==> src/rtl/uart_host_bus_master.sv <==
// Host-side initiator for the UART 8-bit register port: runs timed strobe
// accesses for host commands and fetches the interrupt ID when irq_n_i falls.
module uart_host_bus_master #(
  parameter int          STROBE_CYCLES  = 2,
  parameter int          RECOVER_CYCLES = 2,
  parameter logic [2:0]  INT_ID_ADDR    = 3'd4
) (
  input  logic       clk_i,
  input  logic       rst_i,
  input  logic       cmd_valid_i,
  output logic       cmd_ready_o,
  input  logic       cmd_write_i,
  input  logic [2:0] cmd_addr_i,
  input  logic [7:0] cmd_wdata_i,
  output logic       rsp_valid_o,
  output logic [7:0] rsp_rdata_o,
  output logic       irq_valid_o,
  output logic [2:0] irq_id_o,
  output logic       busy_o,
  output logic [2:0] address_o,
  output logic       read_o,
  output logic       write_o,
  output logic [7:0] data_o,
  output logic       data_oe_o,
  input  logic [7:0] data_i,
  input  logic       irq_n_i
);

  typedef enum logic [1:0] {IDLE, SETUP, STROBE, RECOVER} state_t;

  localparam logic [3:0] STROBE_LAST  = 4'(STROBE_CYCLES - 1);
  localparam logic [3:0] RECOVER_LAST = 4'(RECOVER_CYCLES - 1);

  state_t     state_q, state_d;
  logic [3:0] cnt_q, cnt_d;
  logic       lat_write_q, lat_irq_q;
  logic [2:0] lat_addr_q;
  logic [7:0] lat_wdata_q;
  logic       irq_sync1_q, irq_sync2_q, irq_prev_q, irq_fall_q, irq_pending_q;
  logic [7:0] rsp_rdata_q;
  logic [2:0] irq_id_q;
  logic       launch_irq, launch_cmd, last_strobe, last_recover;

  // Handshake: a command transfers on a rising edge where cmd_valid_i and
  // cmd_ready_o are both high; ready never depends on valid, and a pending
  // interrupt always wins over a waiting command.
  assign cmd_ready_o  = (state_q == IDLE) & ~irq_pending_q & ~rst_i;
  assign launch_irq   = (state_q == IDLE) & irq_pending_q;
  assign launch_cmd   = cmd_valid_i & cmd_ready_o;
  assign last_strobe  = (state_q == STROBE) && (cnt_q == STROBE_LAST);
  assign last_recover = (state_q == RECOVER) && (cnt_q == RECOVER_LAST);

  always_ff @(posedge clk_i) begin
    if (rst_i) begin
      state_q       <= IDLE;
      cnt_q         <= '0;
      lat_write_q   <= 1'b0;
      lat_irq_q     <= 1'b0;
      lat_addr_q    <= '0;
      lat_wdata_q   <= '0;
      irq_sync1_q   <= 1'b1;
      irq_sync2_q   <= 1'b1;
      irq_prev_q    <= 1'b1;
      irq_fall_q    <= 1'b0;
      irq_pending_q <= 1'b0;
      rsp_rdata_q   <= '0;
      irq_id_q      <= '0;
    end else begin
      state_q     <= state_d;
      cnt_q       <= cnt_d;
      irq_sync1_q <= irq_n_i;
      irq_sync2_q <= irq_sync1_q;
      irq_prev_q  <= irq_sync2_q;
      // Registered edge pulse: a held-low line cannot re-arm the service.
      irq_fall_q  <= irq_prev_q & ~irq_sync2_q;
      if (irq_fall_q) begin
        irq_pending_q <= 1'b1;
      end else if (launch_irq) begin
        irq_pending_q <= 1'b0;
      end
      if (launch_irq) begin
        lat_write_q <= 1'b0;
        lat_irq_q   <= 1'b1;
        lat_addr_q  <= INT_ID_ADDR;
      end else if (launch_cmd) begin
        lat_write_q <= cmd_write_i;
        lat_irq_q   <= 1'b0;
        lat_addr_q  <= cmd_addr_i;
        lat_wdata_q <= cmd_wdata_i;
      end
      if (last_strobe && !lat_write_q) begin
        if (lat_irq_q) begin
          irq_id_q <= data_i[2:0];
        end else begin
          rsp_rdata_q <= data_i;
        end
      end
    end
  end

  always_comb begin
    state_d = state_q;
    cnt_d   = cnt_q;
    case (state_q)
      IDLE: begin
        cnt_d = '0;
        if (launch_irq || launch_cmd) state_d = SETUP;
      end
      SETUP: begin
        state_d = STROBE;
        cnt_d   = '0;
      end
      STROBE: begin
        if (last_strobe) begin
          state_d = RECOVER;
          cnt_d   = '0;
        end else begin
          cnt_d = cnt_q + 4'd1;
        end
      end
      RECOVER: begin
        if (last_recover) begin
          state_d = IDLE;
          cnt_d   = '0;
        end else begin
          cnt_d = cnt_q + 4'd1;
        end
      end
      default: begin
        state_d = IDLE;
        cnt_d   = '0;
      end
    endcase
  end

  always_comb begin
    address_o   = lat_addr_q;
    data_o      = lat_wdata_q;
    rsp_rdata_o = rsp_rdata_q;
    irq_id_o    = irq_id_q;
    busy_o      = (state_q != IDLE);
    read_o      = 1'b0;
    write_o     = 1'b0;
    data_oe_o   = 1'b0;
    rsp_valid_o = 1'b0;
    irq_valid_o = 1'b0;
    case (state_q)
      SETUP: data_oe_o = lat_write_q;
      STROBE: begin
        data_oe_o = lat_write_q;
        write_o   = lat_write_q;
        read_o    = ~lat_write_q;
      end
      RECOVER: begin
        rsp_valid_o = (cnt_q == 4'd0) & ~lat_irq_q;
        irq_valid_o = (cnt_q == 4'd0) & lat_irq_q;
      end
      default: ;
    endcase
  end

endmodule

==> config.mk <==
export PLATFORM = ihp-sg13g2
export DESIGN_NAME = uart_host_bus_master
export DESIGN_NICKNAME = d
export VERILOG_FILES = /design/src/rtl/uart_host_bus_master.sv
export SDC_FILE = /design/constraint.sdc
export NUM_CORES = 1
export LEC_CHECK = 0
export ABC_AREA = 1
export BUFFER_PORTS_ARGS = -buffer_cell sg13g2_buf_2
export CORE_UTILIZATION = 35
export DETAILED_ROUTE_END_ITERATION = 8
export GPL_TIMING_DRIVEN = 0
export HOLD_SLACK_MARGIN = 0.1
export PLACE_DENSITY = 0.66
export SLEW_MARGIN = 0
export SYNTH_ARGS = -nofsm -noshare
export SYNTH_HDL_FRONTEND = slang
export SYNTH_SLANG_ARGS = --single-unit
==> constraint.sdc <==
create_clock -name clk_i -period 0.9 [get_ports clk_i]
set_input_delay 0.135 -clock clk_i [delete_from_list [all_inputs] [get_ports clk_i]]
set_output_delay 0.135 -clock clk_i [all_outputs]
set_load 0.02 [all_outputs]
==> ihp-sg13g2_excerpts/config.mk <==
# Some lines of ihp-sg13g2/config.mk
# The design's config.mk overrides what is set with ?=.
export DONT_USE_CELLS += \
sg13g2_lgcp_1 \
sg13g2_sighold \
sg13g2_slgcp_1 \
sg13g2_dfrbp_2
export IO_PLACER_V ?= Metal2
export IO_PLACER_H ?= Metal3
export CORE_MARGIN ?= 17.5
export PLACE_DENSITY ?= 0.65
export MIN_ROUTING_LAYER    ?= Metal2
export MAX_ROUTING_LAYER    ?= Metal5
==> ihp-sg13g2_excerpts/tech.lef <==
# Some lines of ihp-sg13g2/lef/sg13g2_tech.lef
LAYER Metal2
  TYPE ROUTING ;
  DIRECTION VERTICAL ;
  PITCH 0.48 ;
  WIDTH 0.20 ;
END Metal2
LAYER Metal3
  TYPE ROUTING ;
  DIRECTION HORIZONTAL ;
  PITCH 0.42 ;
  WIDTH 0.20 ;
END Metal3
LAYER Metal4
  TYPE ROUTING ;
  DIRECTION VERTICAL ;
  PITCH 0.48 ;
  WIDTH 0.20 ;
END Metal4
LAYER Metal5
  TYPE ROUTING ;
  DIRECTION HORIZONTAL ;
  PITCH 0.42 ;
  WIDTH 0.20 ;
END Metal5
# Some lines of ihp-sg13g2/lef/sg13g2_stdcell.lef
SITE CoreSite
  CLASS CORE ;
  SIZE 0.48 BY 3.78 ;
END CoreSite
==> ihp-sg13g2_excerpts/setRC.tcl <==
# Some lines of ihp-sg13g2/setRC.tcl
# Resistance in kohm and capacitance in pF, per um of wire. Final timing uses extracted values instead.
set_layer_rc -layer Metal2 -resistance 2.53519E-03 -capacitance 1.69121E-04
set_layer_rc -layer Metal3 -resistance 1.54329E-03 -capacitance 1.82832E-04
set_layer_rc -layer Metal4 -resistance 6.31424E-04 -capacitance 1.66454E-04
set_layer_rc -layer Metal5 -resistance 6.84051E-04 -capacitance 8.57431E-05
set_wire_rc -signal -resistance 2.07259E-03 -capacitance 1.73072E-04
set_wire_rc -clock -resistance 2.48603E-03 -capacitance 1.44812E-04
==> ihp-sg13g2_excerpts/cells.lib <==
/* An excerpt, not the whole library; the values are those that the flow read. Cells: for some kinds
   of gate, the type with the most instances after synthesis of run 1. It also covers part of the
   worst setup path after layout of run 1. Some of that path's arcs have their delay table, with
   only the index points near the path's slews and loads. Everything else is left out. */
/* ihp-sg13g2/lib/sg13g2_stdcell_typ_1p20V_25C.lib */
library (sg13g2_stdcell_typ_1p20V_25C) {
  delay_model : table_lookup;
  capacitive_load_unit (1,pf);
  leakage_power_unit : "1pW";
  time_unit : "1ns";
  voltage_unit : "1V";
  nom_temperature : 25;
  nom_voltage : 1.2;
  operating_conditions (sg13g2_stdcell_typ_1p20V_25C) {
    process : 1;
    temperature : 25;
    voltage : 1.2;
  }
  lu_table_template (TIMING_DELAY_7x7ds1) {
    variable_1 : input_net_transition;
    variable_2 : total_output_net_capacitance;
  }
  cell (sg13g2_buf_16) {
    area : 45.36;
    pin (X) {
      direction : "output";
      function : "A";
      timing () {
        related_pin : "A";
        timing_sense : positive_unate;
        timing_type : combinational;
        cell_fall (TIMING_DELAY_7x7ds1) {
          index_1 ("0.0186, 0.0966");
          index_2 ("0.001, 0.3744, 0.624");
          values ( \
            "0.0631229, 0.12956, 0.165312", \
            "0.100157, 0.167888, 0.203552" \
          );
        }
      }
    }
    pin (A) {
      direction : "input";
      capacitance : 0.0170499;
      rise_capacitance : 0.0173358;
      fall_capacitance : 0.016764;
    }
  }
  cell (sg13g2_buf_2) {
    area : 9.072;
    pin (X) {
      direction : "output";
      function : "A";
      timing () {
        related_pin : "A";
        timing_sense : positive_unate;
        timing_type : combinational;
        cell_rise (TIMING_DELAY_7x7ds1) {
          index_1 ("0.0966, 0.174");
          index_2 ("0.001, 0.0468, 0.078");
          values ( \
            "0.0935084, 0.164723, 0.20844", \
            "0.117733, 0.190429, 0.234213" \
          );
        }
      }
    }
    pin (A) {
      direction : "input";
      capacitance : 0.00261926;
      rise_capacitance : 0.002663;
      fall_capacitance : 0.00257552;
    }
  }
  cell (sg13g2_buf_8) {
    area : 23.5872;
    pin (X) {
      direction : "output";
      function : "A";
      timing () {
        related_pin : "A";
        timing_sense : positive_unate;
        timing_type : combinational;
        cell_fall (TIMING_DELAY_7x7ds1) {
          index_1 ("0.0186, 0.0966");
          index_2 ("0.001, 0.1872");
          values ( \
            "0.0630408, 0.128584", \
            "0.100198, 0.166951" \
          );
        }
      }
    }
    pin (A) {
      direction : "input";
      capacitance : 0.00856578;
      rise_capacitance : 0.00870885;
      fall_capacitance : 0.00842272;
    }
  }
  cell (sg13g2_dfrbpq_1) {
    area : 48.9888;
    cell_leakage_power : 510.516;
    pin (Q) {
      direction : "output";
      function : "IQ";
    }
    pin (CLK) {
      direction : "input";
      capacitance : 0.00276968;
      rise_capacitance : 0.00296935;
      fall_capacitance : 0.00253673;
    }
    pin (D) {
      direction : "input";
      capacitance : 0.00141962;
      rise_capacitance : 0.00140953;
      fall_capacitance : 0.00142972;
    }
    pin (RESET_B) {
      direction : "input";
      capacitance : 0.00508666;
      rise_capacitance : 0.00509659;
      fall_capacitance : 0.00507838;
    }
    ff (IQ,IQN) {
      clear : "RESET_B'";
      clocked_on : "CLK";
      next_state : "D";
    }
  }
  cell (sg13g2_dfrbpq_2) {
    area : 50.8032;
    pin (Q) {
      direction : "output";
      function : "IQ";
      timing () {
        related_pin : "CLK";
        timing_sense : non_unate;
        timing_type : rising_edge;
        cell_fall (TIMING_DELAY_7x7ds1) {
          index_1 ("0.0186, 0.0966");
          index_2 ("0.001, 0.0468");
          values ( \
            "0.166796, 0.229169", \
            "0.204373, 0.266674" \
          );
        }
      }
    }
    pin (CLK) {
      direction : "input";
      capacitance : 0.00277906;
      rise_capacitance : 0.00297907;
      fall_capacitance : 0.00254571;
    }
    pin (D) {
      direction : "input";
      capacitance : 0.00142328;
      rise_capacitance : 0.00141333;
      fall_capacitance : 0.00143324;
    }
    pin (RESET_B) {
      direction : "input";
      capacitance : 0.00513072;
      rise_capacitance : 0.00514108;
      fall_capacitance : 0.00512209;
    }
    ff (IQ,IQN) {
      clear : "RESET_B'";
      clocked_on : "CLK";
      next_state : "D";
    }
  }
  cell (sg13g2_inv_1) {
    area : 5.4432;
    cell_leakage_power : 63.0032;
    pin (Y) {
      direction : "output";
      function : "!(A)";
    }
    pin (A) {
      direction : "input";
      capacitance : 0.00286745;
      rise_capacitance : 0.0029192;
      fall_capacitance : 0.00281571;
    }
  }
  cell (sg13g2_nor3_1) {
    area : 9.072;
    cell_leakage_power : 95.0841;
    pin (Y) {
      direction : "output";
      function : "!(A+B+C)";
    }
    pin (A) {
      direction : "input";
      capacitance : 0.00301098;
      rise_capacitance : 0.00297013;
      fall_capacitance : 0.00305182;
    }
    pin (B) {
      direction : "input";
      capacitance : 0.00302226;
      rise_capacitance : 0.00301265;
      fall_capacitance : 0.00303188;
    }
    pin (C) {
      direction : "input";
      capacitance : 0.00289876;
      rise_capacitance : 0.00297618;
      fall_capacitance : 0.00282134;
    }
  }
  cell (sg13g2_nor4_2) {
    area : 21.7728;
    pin (Y) {
      direction : "output";
      function : "!(A+B+C+D)";
      timing () {
        related_pin : "A";
        timing_sense : negative_unate;
        timing_type : combinational;
        cell_rise (TIMING_DELAY_7x7ds1) {
          index_1 ("0.0186, 0.0966");
          index_2 ("0.001, 0.0468");
          values ( \
            "0.111204, 0.386114", \
            "0.13666, 0.41212" \
          );
        }
      }
    }
    pin (A) {
      direction : "input";
      capacitance : 0.00575888;
      rise_capacitance : 0.00569235;
      fall_capacitance : 0.0058254;
    }
    pin (B) {
      direction : "input";
      capacitance : 0.00571716;
      rise_capacitance : 0.00569981;
      fall_capacitance : 0.0057345;
    }
    pin (C) {
      direction : "input";
      capacitance : 0.00567206;
      rise_capacitance : 0.00570015;
      fall_capacitance : 0.00564397;
    }
    pin (D) {
      direction : "input";
      capacitance : 0.00553397;
      rise_capacitance : 0.00571868;
      fall_capacitance : 0.00534926;
    }
  }
  cell (sg13g2_o21ai_1) {
    area : 9.072;
    cell_leakage_power : 126.64;
    pin (Y) {
      direction : "output";
      function : "!((A1+A2)*B1)";
    }
    pin (A1) {
      direction : "input";
      capacitance : 0.00337155;
      rise_capacitance : 0.00346418;
      fall_capacitance : 0.00327892;
    }
    pin (A2) {
      direction : "input";
      capacitance : 0.0033406;
      rise_capacitance : 0.00352754;
      fall_capacitance : 0.00315366;
    }
    pin (B1) {
      direction : "input";
      capacitance : 0.00320963;
      rise_capacitance : 0.00329962;
      fall_capacitance : 0.00311964;
    }
  }
}
; Word level (Yosys, flattened, before mapping)
; Index checks and enable logic that the tools add are counted.
[totals]
ff_bits = 35
in_bits = 24
wordCells = 70
[classes]
add_sub_neg = 1
n_eq_ne = 7
muxes = 18
bitwise_logic = 13
n_reduce_logical = 17
[ops]
columns = operator, n
row1 = 4-bit case mux with 3 select lines, 1
row2 = 1-bit two-way mux, 9
row3 = 4-bit two-way mux, 2
row4 = 2-bit case mux with 4 select lines, 1
row5 = 1-bit AND, 7
row6 = 2-bit two-way mux, 3
row7 = 3-bit two-way mux, 2
row8 = 1-bit NOT, 6
row9 = 2-bit AND reduction, 3
row10 = 2-bit nonzero test, 3
row11 = 2-bit OR reduction, 3
row12 = "4-bit by 1-bit adder with 4-bit output, second input constant", 1
row13 = "2-bit equality test, second input constant", 2
row14 = "4-bit by 1-bit equality test with 1-bit output, second input constant", 1
row15 = 4-bit zero test, 1
row16 = "2-bit != test, second input constant", 2
row17 = 1-bit logical AND, 3
row18 = 3-bit AND reduction, 1
row19 = "2-bit by 1-bit equality test with 1-bit output, second input constant", 1
row20 = 2-bit zero test, 1
row21 = "2-bit by 1-bit != test with 1-bit output, second input constant", 1
row22 = 1-bit zero test, 1
row23 = 1-bit logical OR, 1

; Depth between registers and ports, before layout
; Gate-level depths: netlist of run 1.
[logic_depth]
depth_word = 7
ltp_mapped = 8

; Worst setup path before layout of run 1
; OpenSTA, ideal clock, no wires.
[synth_path]
kind = register -> register
startpoint = register state_q[1]
endpoint = register rsp_rdata_q[2], in the netlist rsp_rdata_o[2]
t_arrival_ps = 825
setup_slack_ps = -51
stages_incl_launch_ff = 7
synth_period_minus_slack_ps = 951
cell_sequence = dfrbpq_1 > inv_4 > nor3_2 > nand2_2 > buf_2 > nor3_1 > nor3_1
[synth_via]
elab_chain_len = 4
[synth_lines]
columns = item, line_no
row1 = start: declaration, 34  ; state_t state_q, state_d;
row2 = start signal: assignment, 69  ; state_q <= state_d;
row3 = 2-bit equality test, 50  ; assign last_strobe = (state_q == STROBE) && (cnt_q == STROBE_LAST);
row4 = 1-bit logical AND, 50
row5 = 1-bit logical AND, 91  ; if (last_strobe && !lat_write_q) begin
row6 = 2-bit AND reduction (no source line), --
row7 = end signal: assignment, 95  ; rsp_rdata_q <= data_i;
row8 = end: declaration, 40  ; logic [7:0] rsp_rdata_q;
; Every way passes these cells.
; A chain may end at the register's enable or synchronous reset.

; Worst setup path in the final report of run 1
[layout_path]
startpoint = register lat_irq_q
endpoint = output port rsp_valid_o
[layout_via]
elab_chain_len = 3
[layout_lines]
columns = item, line_no
row1 = start: declaration, 36  ; logic lat_write_q, lat_irq_q;
row2 = start signal: assignment, 58  ; lat_irq_q <= 1'b0;
row3 = start signal: assignment, 83  ; lat_irq_q <= 1'b1;
row4 = start signal: assignment, 87  ; lat_irq_q <= 1'b0;
row5 = 1-bit NOT (no source line), --
row6 = 1-bit AND, 155  ; rsp_valid_o = (cnt_q == 4'd0) & ~lat_irq_q;
row7 = 1-bit two-way mux, 147  ; case (state_q)
row8 = end: declaration, 15  ; output logic rsp_valid_o,
; Every way passes these cells.

; The excerpt's cells in the synthesized netlist of run 1
[synth_cells_by_type]
columns = cell, n, total_area_um2
row1 = dfrbpq_1, 35, 1714.6
row2 = nor3_1, 27, 244.9
row3 = inv_1, 19, 103.4
row4 = o21ai_1, 13, 117.9
row5 = buf_2, 1, 9.1
row6 = other types (16), 76, 656.8
row7 = all cells, 171, 2846.8

; Cell delays on the worst setup path of the routed design of run 1
; Loads are pin plus wire capacitance. Wire resistance can move a delay away from a plain table lookup.
[layout_launch]
kind = register -> output
launch_clock_arrival_ns = 0.2313
[layout_arcs]
columns = cell, arc, edges, wire_delay_in_ns, in_slew_ns, fanout, load_pF, cell_delay_ns, t_out_ns
row1 = dfrbpq_2, CLK->Q, rise->fall, 0.0000, 0.0457, 3, 0.0195, 0.2049, 0.4362
row2 = buf_8, A->X, fall->fall, 0.0002, 0.0425, 3, 0.0297, 0.0845, 0.5209
row3 = buf_16, A->X, fall->fall, 0.0004, 0.0268, 8, 0.0633, 0.0780, 0.5992
row4 = nor4_2, A->Y, fall->rise, 0.0002, 0.0272, 1, 0.0080, 0.1560, 0.7554
row5 = buf_2, A->X, rise->rise, 0.0002, 0.1289, 1, 0.0243, 0.1397, 0.8952
[layout_capture]
t_arrival_ns = 0.8959
required_time_ns = 0.7650
setup_slack_ns = -0.1309

==> impl_metrics.csv, run 1 <==
group,metric,value,unit
sta,timing.final.crit_share,115,%
die,n_tap_cell,0,
sta,fanout_violations,0,
die,die-area,15700,sq um
die,io_pins,53,
clocking,clk_transition_reported_paths,0.05,ns
grt,grt_overflow,0,
setup_path,timing.critical_path.to_type,"output port",
status,failing_checks,"setup timing",
synth,synth_seq_cells,35,
grt,first_global_vias,1512,
sta,min_period,1.03,ns
power,worst_ir_drop_vdd,6.57,mV
sta,clock_skew,0.00789,ns
synth,synth_area,2850,sq um
finish,flow.area_growth_from_synthesis,65.8,%
placed_design,estimated_wirelength_of_the_detail_placed_design,4570,microns
detailed_routing,drt.antenna.violating_nets,0,
die,rows,23,
placed_design,port-buffer-count,52,
clocking,cts_max_level,3,
detailed_routing,detailed_route_drc_error_count,0,
finish,layout.nets,337,
synth,synth.yosys.warnings,1,
setup_path,crit-reg2reg-launch,"state_q[0]",
status,outcome,"finished, violations left",
synth,yosysUniqueCellTypes,21,
finish,fin_area,4720,sq um
power,power_switching_share,25.1,%
power,switchingPower,1.13,mW
die,floorplan.die.height,125,microns
detailed_routing,first_pass_iters,4,
synth,synth_sequential_area_ratio,60.2,%
setup_path,crit_arrival,0.90,ns
finish,layout_common_cells,"buf_2 (55), tiehi (35), dfrbpq_1 (28)",
clocking,tritoncts,"built",
setup_path,worstPathMaxFanout,8,
grt,grt_first_pass_wirelength,9940,microns
placed_design,placedInstanceArea,3620,sq um
sta,grt_setup_unrepaired,"yes",
sta,max_slew_headroom,92.7,%
setup_path,timing.critical_path.required,0.76,ns
min_path,holdCritPathClass,"primary input to flip-flop",
power,power_per_cell_area,957,nW/um^2
die,initial_core_util,36.5,%
detailed_routing,wl_per_instance,21.8,microns
detailed_routing,routed-via-count,1523,
setup_path,critPathLaunchType,"flip-flop",
power,power.share.combinational,27.7,%
finish,layout_commonest_cell,"buf_2",
power,internal_power,3.38,mW
power,seq_power_share,54.7,%
sta,hold_viol_final,0,
finish,number_of_antenna_diodes,0,
setup_path,critPathKind,"flip-flop to output port",
detailed_routing,drt_wl_total,6950,microns
sta,fin_hold_ws,0.117,ns
die,placeableCoreArea,7800,sq um
grt,groute.usage.overall,6.00,%
sta,final.setup.tns,-0.954,ns
detailed_routing,routed-wl-metal4,294,microns
die,die_width,125,microns
sta,final.setup.worst_slack,-0.131,ns
detailed_routing,wl_metal2,3830,microns
clocking,clock_sink_count,35,
clocking,cts_root_buffer,"buf_4",
clocking,clkLatencyLatePin,0.23,ns
detailed_routing,routed_via_density,4.79,
sta,report.final.slew_viol_count,0,
finish,share_of_post_route_cells_with_drive_strength_above_1,43.4,%
grt,antenna_violations_before_repair,0,
min_path,hold_start,"cmd_addr_i[1]",
synth,postSynthCellCount,171,
power,cellLeakagePower,229,nW
setup_path,worstSetupStartpoint,"lat_irq_q",
sta,maxClockFrequency,970,MHz
synth,postSynthAreaPerCell,16.6,sq um
clocking,clk_path_buf_depth,2,
detailed_routing,metal3_length,2820,microns
placed_design,gpl.final_weighted_congestion,0.528,
finish,layout.filler_cells,401,
grt,grt_start_max_net_pins,9,
job,drv_cap,0,
clocking,numCtsBuffers,9,
power,clock_power_share,17.6,%
finish,fin_util,60.5,%
sta,report.final.setup_viol,28,
power,total_power_of_the_final_layout,4.52,mW
detailed_routing,drt-initial-drc-count,60,
sta,worst_pin_slew,0.182,ns
[metrics by stage]
stage | setup WS [ns] | std cells
2_1_floorplan | -0.0282 | 205
3_3_place_gp | -0.0919 | 257
3_5_place_dp | -0.279 | 264
4_1_cts | -0.0809 | 310
5_1_grt | -0.189 | 318
6_report | -0.131 | 318
[logic make-up (layout without fill, tap and decap cells)]
kind of cell / after synthesis / count (layout) / synth area share, %
buf+inv: 29 / 142 / 6.88
flops: 35 / 35 / 60.2
other cells: 1 / 35 / 0.255
compound gates: 18 / 18 / 5.74
simple gates: 86 / 86 / 25.9
xor+xnor: 2 / 2 / 1.02
[metal layers]
metal,GRT usage (%),part of all wire [%]
Metal2,15.9,55
Metal3,9.02,41
Metal4,0,4.2
Metal5,0,0
[final timing paths]
path	to	cells after the start	slack, ns
worst max register to register	lat_write_q	8	-0.06
worst min-delay path	address_o[1]	3	0.12
worst min register to register	irq_fall_q	1	0.26
worst max-delay path	rsp_valid_o	4	-0.13
[power by group through the flow]
stage	sequential, mW	combinational, mW	clock, mW
after floorplan	2.54	0.405	0
after global placement	2.49	0.752	0
after detailed placement	2.50	0.776	0
after CTS	2.47	1.15	0.819
after global routing	2.49	1.37	0.909
final	2.47	1.25	0.796
[synth_stat cells]
cell	number	area share, %
nor4_1	3	1.1
nand2_1	8	2.0
nor3_2	1	0.57
tiehi	1	0.25
dfrbpq_1	35	60
nor3_1	27	8.6
nor2_1	27	6.9
nand2_2	1	0.38
nand3_1	10	3.2
o21ai_1	13	4.1
xnor2_1	2	1.0
inv_2	2	0.51
a21oi_1	5	1.6
nor2_2	3	1.1
nand2b_1	3	0.96
inv_4	1	0.38
buf_4	2	1.0
buf_1	4	1.0
inv_1	19	3.6
buf_2	1	0.32
nor2b_1	3	0.96
[flip-flops by register name, indices dropped and copies added (netlist names)]
register,count
irq_fall_q,1
cnt_q,4
rsp_rdata_o,8
lat_irq_q,1
state_q,2
address_o,3
lat_write_q,1
irq_sync2_q,1
irq_sync1_q,1
irq_prev_q,1
irq_pending_q,1
irq_id_o,3
data_o,8
[repair_timing]
action	4_1_cts	5_1_grt
hold endpoints to repair	10	3
setup endpoints to repair	31	36
setup buffers	20	5
gates resized for setup	57	25
hold buffers	10	3
pin swaps	12	14
[critical path, cell delays in order, from the launching register on]
cell      delay [ns]
dfrbpq_2        0.20
buf_8           0.08
buf_16          0.08
nor4_2          0.16
buf_2           0.14
[cell type report]
type | instances | area [sq um] | area share (%)
inverter | 22 | 136 | 2.88
buffer | 7 | 116 | 2.46
sequential | 35 | 1730 | 36.6
clock buffer | 11 | 145 | 3.07
timing repair buffer | 97 | 1140 | 24.1
multi-input combinational | 106 | 1180 | 24.9
tie | 35 | 254 | 5.38
clock inverter | 5 | 27.2 | 0.576
No activity file was read; power rests on OpenSTA's default activity.
==> run 2: changes to the inputs <==
--- a/config.mk
+++ b/config.mk
@@ -5,13 +5,12 @@
 export SDC_FILE = /design/constraint.sdc
 export NUM_CORES = 1
 export LEC_CHECK = 0
-export ABC_AREA = 1
 export BUFFER_PORTS_ARGS = -buffer_cell sg13g2_buf_2
 export CORE_UTILIZATION = 35
 export DETAILED_ROUTE_END_ITERATION = 8
 export GPL_TIMING_DRIVEN = 0
 export HOLD_SLACK_MARGIN = 0.1
-export PLACE_DENSITY = 0.66
+export PLACE_DENSITY = 0.65
 export SLEW_MARGIN = 0
 export SYNTH_ARGS = -nofsm -noshare
 export SYNTH_HDL_FRONTEND = slang
==> impl_metrics.csv, run 2 <==
group,metric,value,unit
setup_path,worstPathMaxFanout,3,
synth,postSynthCellCount,153,
finish,layout.nets,318,
synth,synth-compound-area-share,4.44,%
synth,postSynthAreaPerCell,19.8,sq um
clocking,tritoncts,"built",
synth,synth_area,3020,sq um
synth,synth_seq_cells,35,
finish,share_of_post_route_cells_with_drive_strength_above_1,30.5,%
sta,min_period,1.04,ns
finish,multi_input_area,1210,sq um
clocking,clk_transition_reported_paths,0.04,ns
status,failing_checks,"setup timing",
finish,number_of_antenna_diodes,0,
detailed_routing,metal3_length,2580,microns
job,drv_cap,0,
power,total_power_of_the_final_layout,3.45,mW
die,initial_core_util,36.0,%
grt,groute.usage.overall,5.45,%
finish,flow.area_growth_from_synthesis,48.6,%
finish,fin_area,4490,sq um
setup_path,timing.critical_path.to_type,"output port",
placed_design,port-buffer-count,52,
status,outcome,"finished, violations left",
grt,grt_start_max_net_pins,9,
synth,yosysUniqueCellTypes,29,
clocking,cts_max_level,3,
synth,synthDominantAreaCellType,"dfrbpq_1",
setup_path,crit-reg2reg-launch,"state_q[1]",
synth,yosys.area_share.xor_xnor,1.92,%
sta,fin_hold_ws,0.168,ns
clocking,numCtsBuffers,9,
placed_design,placedInstanceArea,3780,sq um
grt,grt_overflow,0,
grt,antenna_violations_before_repair,0,
die,io_pins,53,
setup_path,crit_arrival,0.90,ns
detailed_routing,routed-via-count,1403,
die,die-area,16400,sq um
sta,clock_skew,0.00353,ns
detailed_routing,drt_wl_total,6300,microns
min_path,holdCritPathClass,"primary input to flip-flop",
detailed_routing,detailed_route_drc_error_count,0,
clocking,clock_sink_count,35,
placed_design,dp.cells,244,
synth,synth.top_cell.area_share,56.7,%
setup_path,largest_stage_delay_on_the_critical_path,0.19,ns
sta,report.final.slew_viol_count,0,
detailed_routing,drt.antenna.violating_nets,0,
synth,synth_sequential_area_ratio,56.7,%
detailed_routing,wl_per_instance,21.1,microns
finish,layout_commonest_cell,"buf_2",
die,n_tap_cell,0,
synth,yosys-mux-area-fraction,11.4,%
power,cellLeakagePower,272,nW
setup_path,worstSetupStartpoint,"cnt_q[2]",
finish,regArea,1730,sq um
synth,yosys.cell_count.top_type,"dfrbpq_1",
placed_design,estimated_wirelength_of_the_detail_placed_design,4450,microns
sta,fanout_violations,0,
synth,synth.yosys.warnings,1,
setup_path,critPathKind,"flip-flop to output port",
detailed_routing,routed_via_density,4.71,
synth,synth.area.top_cells,"dfrbpq_1 (57%), mux2_1 (11%), nor2b_1 (9.3%)",
finish,stdcell_count,298,
min_path,hold_start,"data_i[7]",
sta,timing.final.crit_share,115,%
sta,max_slew_headroom,92.6,%
die,floorplan.die.height,128,microns
setup_path,critPathLaunchType,"flip-flop",
sta,maxClockFrequency,964,MHz
detailed_routing,routed-wl-metal4,77,microns
finish,layout.filler_cells,481,
setup_path,slowest_stage,"dfrbpq_2",
synth,synth_comb_area_leader,"simple AND/OR/NAND/NOR gates",
detailed_routing,drt-initial-drc-count,83,
grt,grt_first_pass_wirelength,9430,microns
die,rows,24,
synth,synth_top_flop_cell,"dfrbpq_1",
sta,grt_setup_unrepaired,"yes",
die,placeableCoreArea,8400,sq um
sta,hold_viol_final,0,
placed_design,gpl.final_weighted_congestion,0.502,
power,power_per_cell_area,768,nW/um^2
synth,synthTopCellsByCount,"dfrbpq_1 (35), nor2b_1 (31), mux2_1 (19)",
sta,final.setup.worst_slack,-0.138,ns
grt,first_global_vias,1490,
clocking,clk_path_buf_depth,2,
clocking,cts_root_buffer,"buf_4",
setup_path,crit_path_cell_trace,"nor3_2 -> nand3_1 -> nor2_2 -> buf_2",
finish,layout_common_cells,"buf_2 (55), tiehi (35), nor2b_1 (29)",
detailed_routing,first_pass_iters,4,
sta,report.final.setup_viol,30,
die,die_width,128,microns
sta,worst_pin_slew,0.186,ns
detailed_routing,wl_metal2,3650,microns
synth,synth_simple_gate_area_share,21.5,%
setup_path,timing.critical_path.required,0.76,ns
clocking,clkLatencyLatePin,0.22,ns
power,worst_ir_drop_vdd,5.87,mV
run 2: cells by family (layout without fill, tap and decap cells):
group	after synthesis	count (layout)
AOI/OAI and AO/OA	14	14
xor gates and xnor gates	4	4
buffers and inverters	12	123
DFF	35	35
muxes	19	19
other	1	35
and+or+nand+nor	68	68
run 2: report_power, final:
group	internal, mW	switching (mW)
Combinational	0.262	0.204
Clock	0.395	0.378
Sequential	2.18	0.0317
Total	2.83	0.613
run 2: worst max-delay path: cells and delay by family, from the launching register on:
family                 cells  cell delay [ns]
DFF                        1             0.19
and+or+nand+nor            3             0.38
buffers and inverters      1             0.11
run 2: per-stage QoR:
step                utilization, %  setup TNS, ns  worst slack [ns]
global placement              44.6          -1.48            -0.118
global route                  53.4          -4.42            -0.257
detailed placement            45.0          -3.24            -0.270
CTS                           50.7          -2.62            -0.150
finish                        53.4          -2.33            -0.138
floorplan                        -         -0.627           -0.0646
run 2: layout make-up:
cell class,instances,share of cell area (%)
clock inverters,5,0.606
repair buffers,98,23.4
tie cells,35,5.66
multi-input cells,105,26.9
plain buffers,5,1.17
clock buffers,10,3.07
flip-flops and latches,35,38.5
inverters,5,0.727
run 2: repair_timing:
| action | 4_1_cts | 5_1_grt |
|---|---|---|
| pin swaps | 8 | 14 |
| resized for setup | 15 | 18 |
| hold buffers | 10 | 2 |
| setup endpoints to repair | 29 | 31 |
| hold endpoints to repair | 10 | 2 |
| setup buffers | 14 | 18 |
run 2: worst paths after layout:
path	endpoint	slack (ns)	cells past startpoint
worst min-delay path	rsp_rdata_o[7]	0.17	3
worst min register to register	irq_fall_q	0.27	2
worst max register to register	data_o[7]	-0.11	6
worst max-delay path	irq_valid_o	-0.14	4
run 2: layer usage:
| metal | up-vias | global-route usage [%] | share of wire, % |
|---|---|---|---|
| Metal3 | 14 | 8.16 | 41 |
| Metal5 | - | 0 | 0 |
| Metal1 | 797 | - | - |
| Metal4 | 0 | 0 | 1.2 |
| Metal2 | 592 | 14.4 | 58 |
==> run 3: changes to the inputs <==
--- a/config.mk
+++ b/config.mk
@@ -11,6 +11,7 @@
 export GPL_TIMING_DRIVEN = 0
 export HOLD_SLACK_MARGIN = 0.1
 export PLACE_DENSITY = 0.65
+export SETUP_SLACK_MARGIN = 0.05
 export SLEW_MARGIN = 0
 export SYNTH_ARGS = -nofsm -noshare
 export SYNTH_HDL_FRONTEND = slang
==> impl_metrics.csv, run 3 (same netlist as run 2, synthesis figures left out) <==
group,metric,value,unit
status,outcome,"finished, violations left",
status,failing_checks,"setup timing",
sta,max_slew_headroom,92.8,%
grt,grt_start_max_net_pins,9,
clocking,clk_transition_reported_paths,0.05,ns
detailed_routing,routed-via-count,1381,
setup_path,timing.critical_path.to_type,"output port",
grt,antenna_violations_before_repair,0,
die,n_tap_cell,0,
detailed_routing,routed_via_density,4.68,
power,worst_ir_drop_vdd,7.92,mV
die,io_pins,53,
placed_design,port-buffer-count,52,
die,die_width,128,microns
sta,report.final.slew_viol_count,0,
sta,fanout_violations,0,
placed_design,placedInstanceArea,3780,sq um
finish,layout.nets,314,
sta,timing.final.crit_share,117,%
clocking,clk_path_buf_depth,2,
min_path,holdCritPathClass,"primary input to flip-flop",
setup_path,timing.critical_path.required,0.76,ns
finish,fin_util,53.5,%
finish,flow.area_growth_from_synthesis,48.8,%
placed_design,estimated_wirelength_of_the_detail_placed_design,4380,microns
sta,report.final.setup_viol,31,
finish,fin_area,4500,sq um
detailed_routing,routed-wl-metal4,137,microns
placed_design,dp_slack,-0.282,ns
die,die-area,16400,sq um
detailed_routing,drt_wl_total,6290,microns
clocking,cts_root_buffer,"buf_4",
finish,layout.filler_cells,470,
die,placeableCoreArea,8400,sq um
finish,regArea,1720,sq um
die,floorplan.die.height,128,microns
grt,groute.usage.overall,5.48,%
sta,min_period,1.05,ns
detailed_routing,drt.antenna.violating_nets,0,
finish,number_of_antenna_diodes,0,
setup_path,crit_path_cell_trace,"buf_2 -> buf_8 -> nor2b_2 -> nand3_1 -> nor2_1 -> buf_2",
setup_path,worst_path_most_repeated_cell,"buf_2",
detailed_routing,metal3_length,2480,microns
grt,first_global_vias,1497,
setup_path,largest_stage_delay_on_the_critical_path,0.17,ns
finish,multi_input_area,1210,sq um
power,cellLeakagePower,275,nW
power,power_per_cell_area,770,nW/um^2
sta,worst_pin_slew,0.180,ns
detailed_routing,wl_per_instance,21.3,microns
clocking,numCtsBuffers,9,
job,drv_cap,0,
detailed_routing,wl_metal2,3670,microns
detailed_routing,drt-initial-drc-count,33,
sta,final.setup.tns,-2.80,ns
sta,grt_setup_unrepaired,"yes",
sta,clock_skew,0.00662,ns
detailed_routing,detailed_route_drc_error_count,0,
grt,grt_first_pass_wirelength,9480,microns
setup_path,worst-path-buf-inv,3,
finish,layout_commonest_cell,"buf_2",
grt,grt_overflow,0,
die,initial_core_util,36.0,%
clocking,cts_max_level,3,
setup_path,critPathLaunchType,"flip-flop",
setup_path,critPathKind,"flip-flop to output port",
placed_design,gpl.final_weighted_congestion,0.509,
clocking,tritoncts,"built",
die,rows,24,
clocking,clkLatencyLatePin,0.22,ns
sta,maxClockFrequency,950,MHz
setup_path,kind_of_cell_adding_the_most_delay_to_the_critical_path,"buffers and inverters",
clocking,clock_sink_count,35,
finish,share_of_post_route_cells_with_drive_strength_above_1,31.2,%
detailed_routing,first_pass_iters,4,
setup_path,worstPathMaxFanout,2,
setup_path,crit_arrival,0.92,ns
finish,layout_common_cells,"buf_2 (57), tiehi (35), dfrbpq_1 (30)",
sta,final.setup.worst_slack,-0.153,ns
setup_path,slowest_stage,"dfrbpq_1",
sta,hold_viol_final,0,
## run 3: changes by cell type in the layout (fill, tap and decap cells not counted), sizes merged
cell,before,now
buf,101,98
## run 3: worst min-delay path, cell delays in order
cell	delay (ns)
buf_2	0.05
nor2b_1	0.06
mux2_1	0.10
## run 3: area by class of cell
cell class	count	area share [%]
Clock buffer	11	3.23
Inverter	5	0.726
Timing Repair Buffer	92	22.7
Tie cell	35	5.65
Sequential cell	35	38.3
Clock inverter	5	0.605
Buffer	7	1.90
Multi-Input combinational cell	105	26.9
## run 3: path summary, 6_finish.rpt
check,slack [ns],startpoint,end,depth (start not counted)
max,-0.15,cnt_q[0],rsp_valid_o,6
min,0.17,data_i[7],rsp_rdata_o[7],3
max reg2reg,-0.15,state_q[1],data_o[5],8
min reg2reg,0.26,irq_prev_q,irq_fall_q,2
## run 3: what timing repair did
action / 4_1_cts / 5_1_grt
setup buffers: 16 / 9
gates resized for setup: 12 / 16
pin swaps: 6 / 13
hold endpoints to repair: 10 / 2
setup endpoints to repair: 30 / 35
hold buffers: 10 / 2
## run 3: layer usage
layer | global-route usage (%) | part of all wire (%) | up-vias
Metal1 | - | - | 785
Metal2 | 14.3 | 58 | 575
Metal3 | 8.20 | 39 | 21
Metal4 | 0.204 | 2.2 | 0
Metal5 | 0 | 0 | -
## run 3: power by group
group / internal, mW / switching, mW
registers: 2.17 / 0.0274
clock network: 0.408 / 0.387
logic: 0.263 / 0.204
total: 2.85 / 0.618
## run 3: metrics by stage
stage / std cells / total power [mW] / hold WS, ns
5_1_grt: 295 / 3.60 / 0.148
4_1_cts: 286 / 3.43 / 0.100
3_3_place_gp: 239 / 2.55 / 0.254
6_report: 295 / 3.46 / 0.165
2_1_floorplan: 187 / 2.43 / 0.240
3_5_place_dp: 244 / 2.56 / 0.253
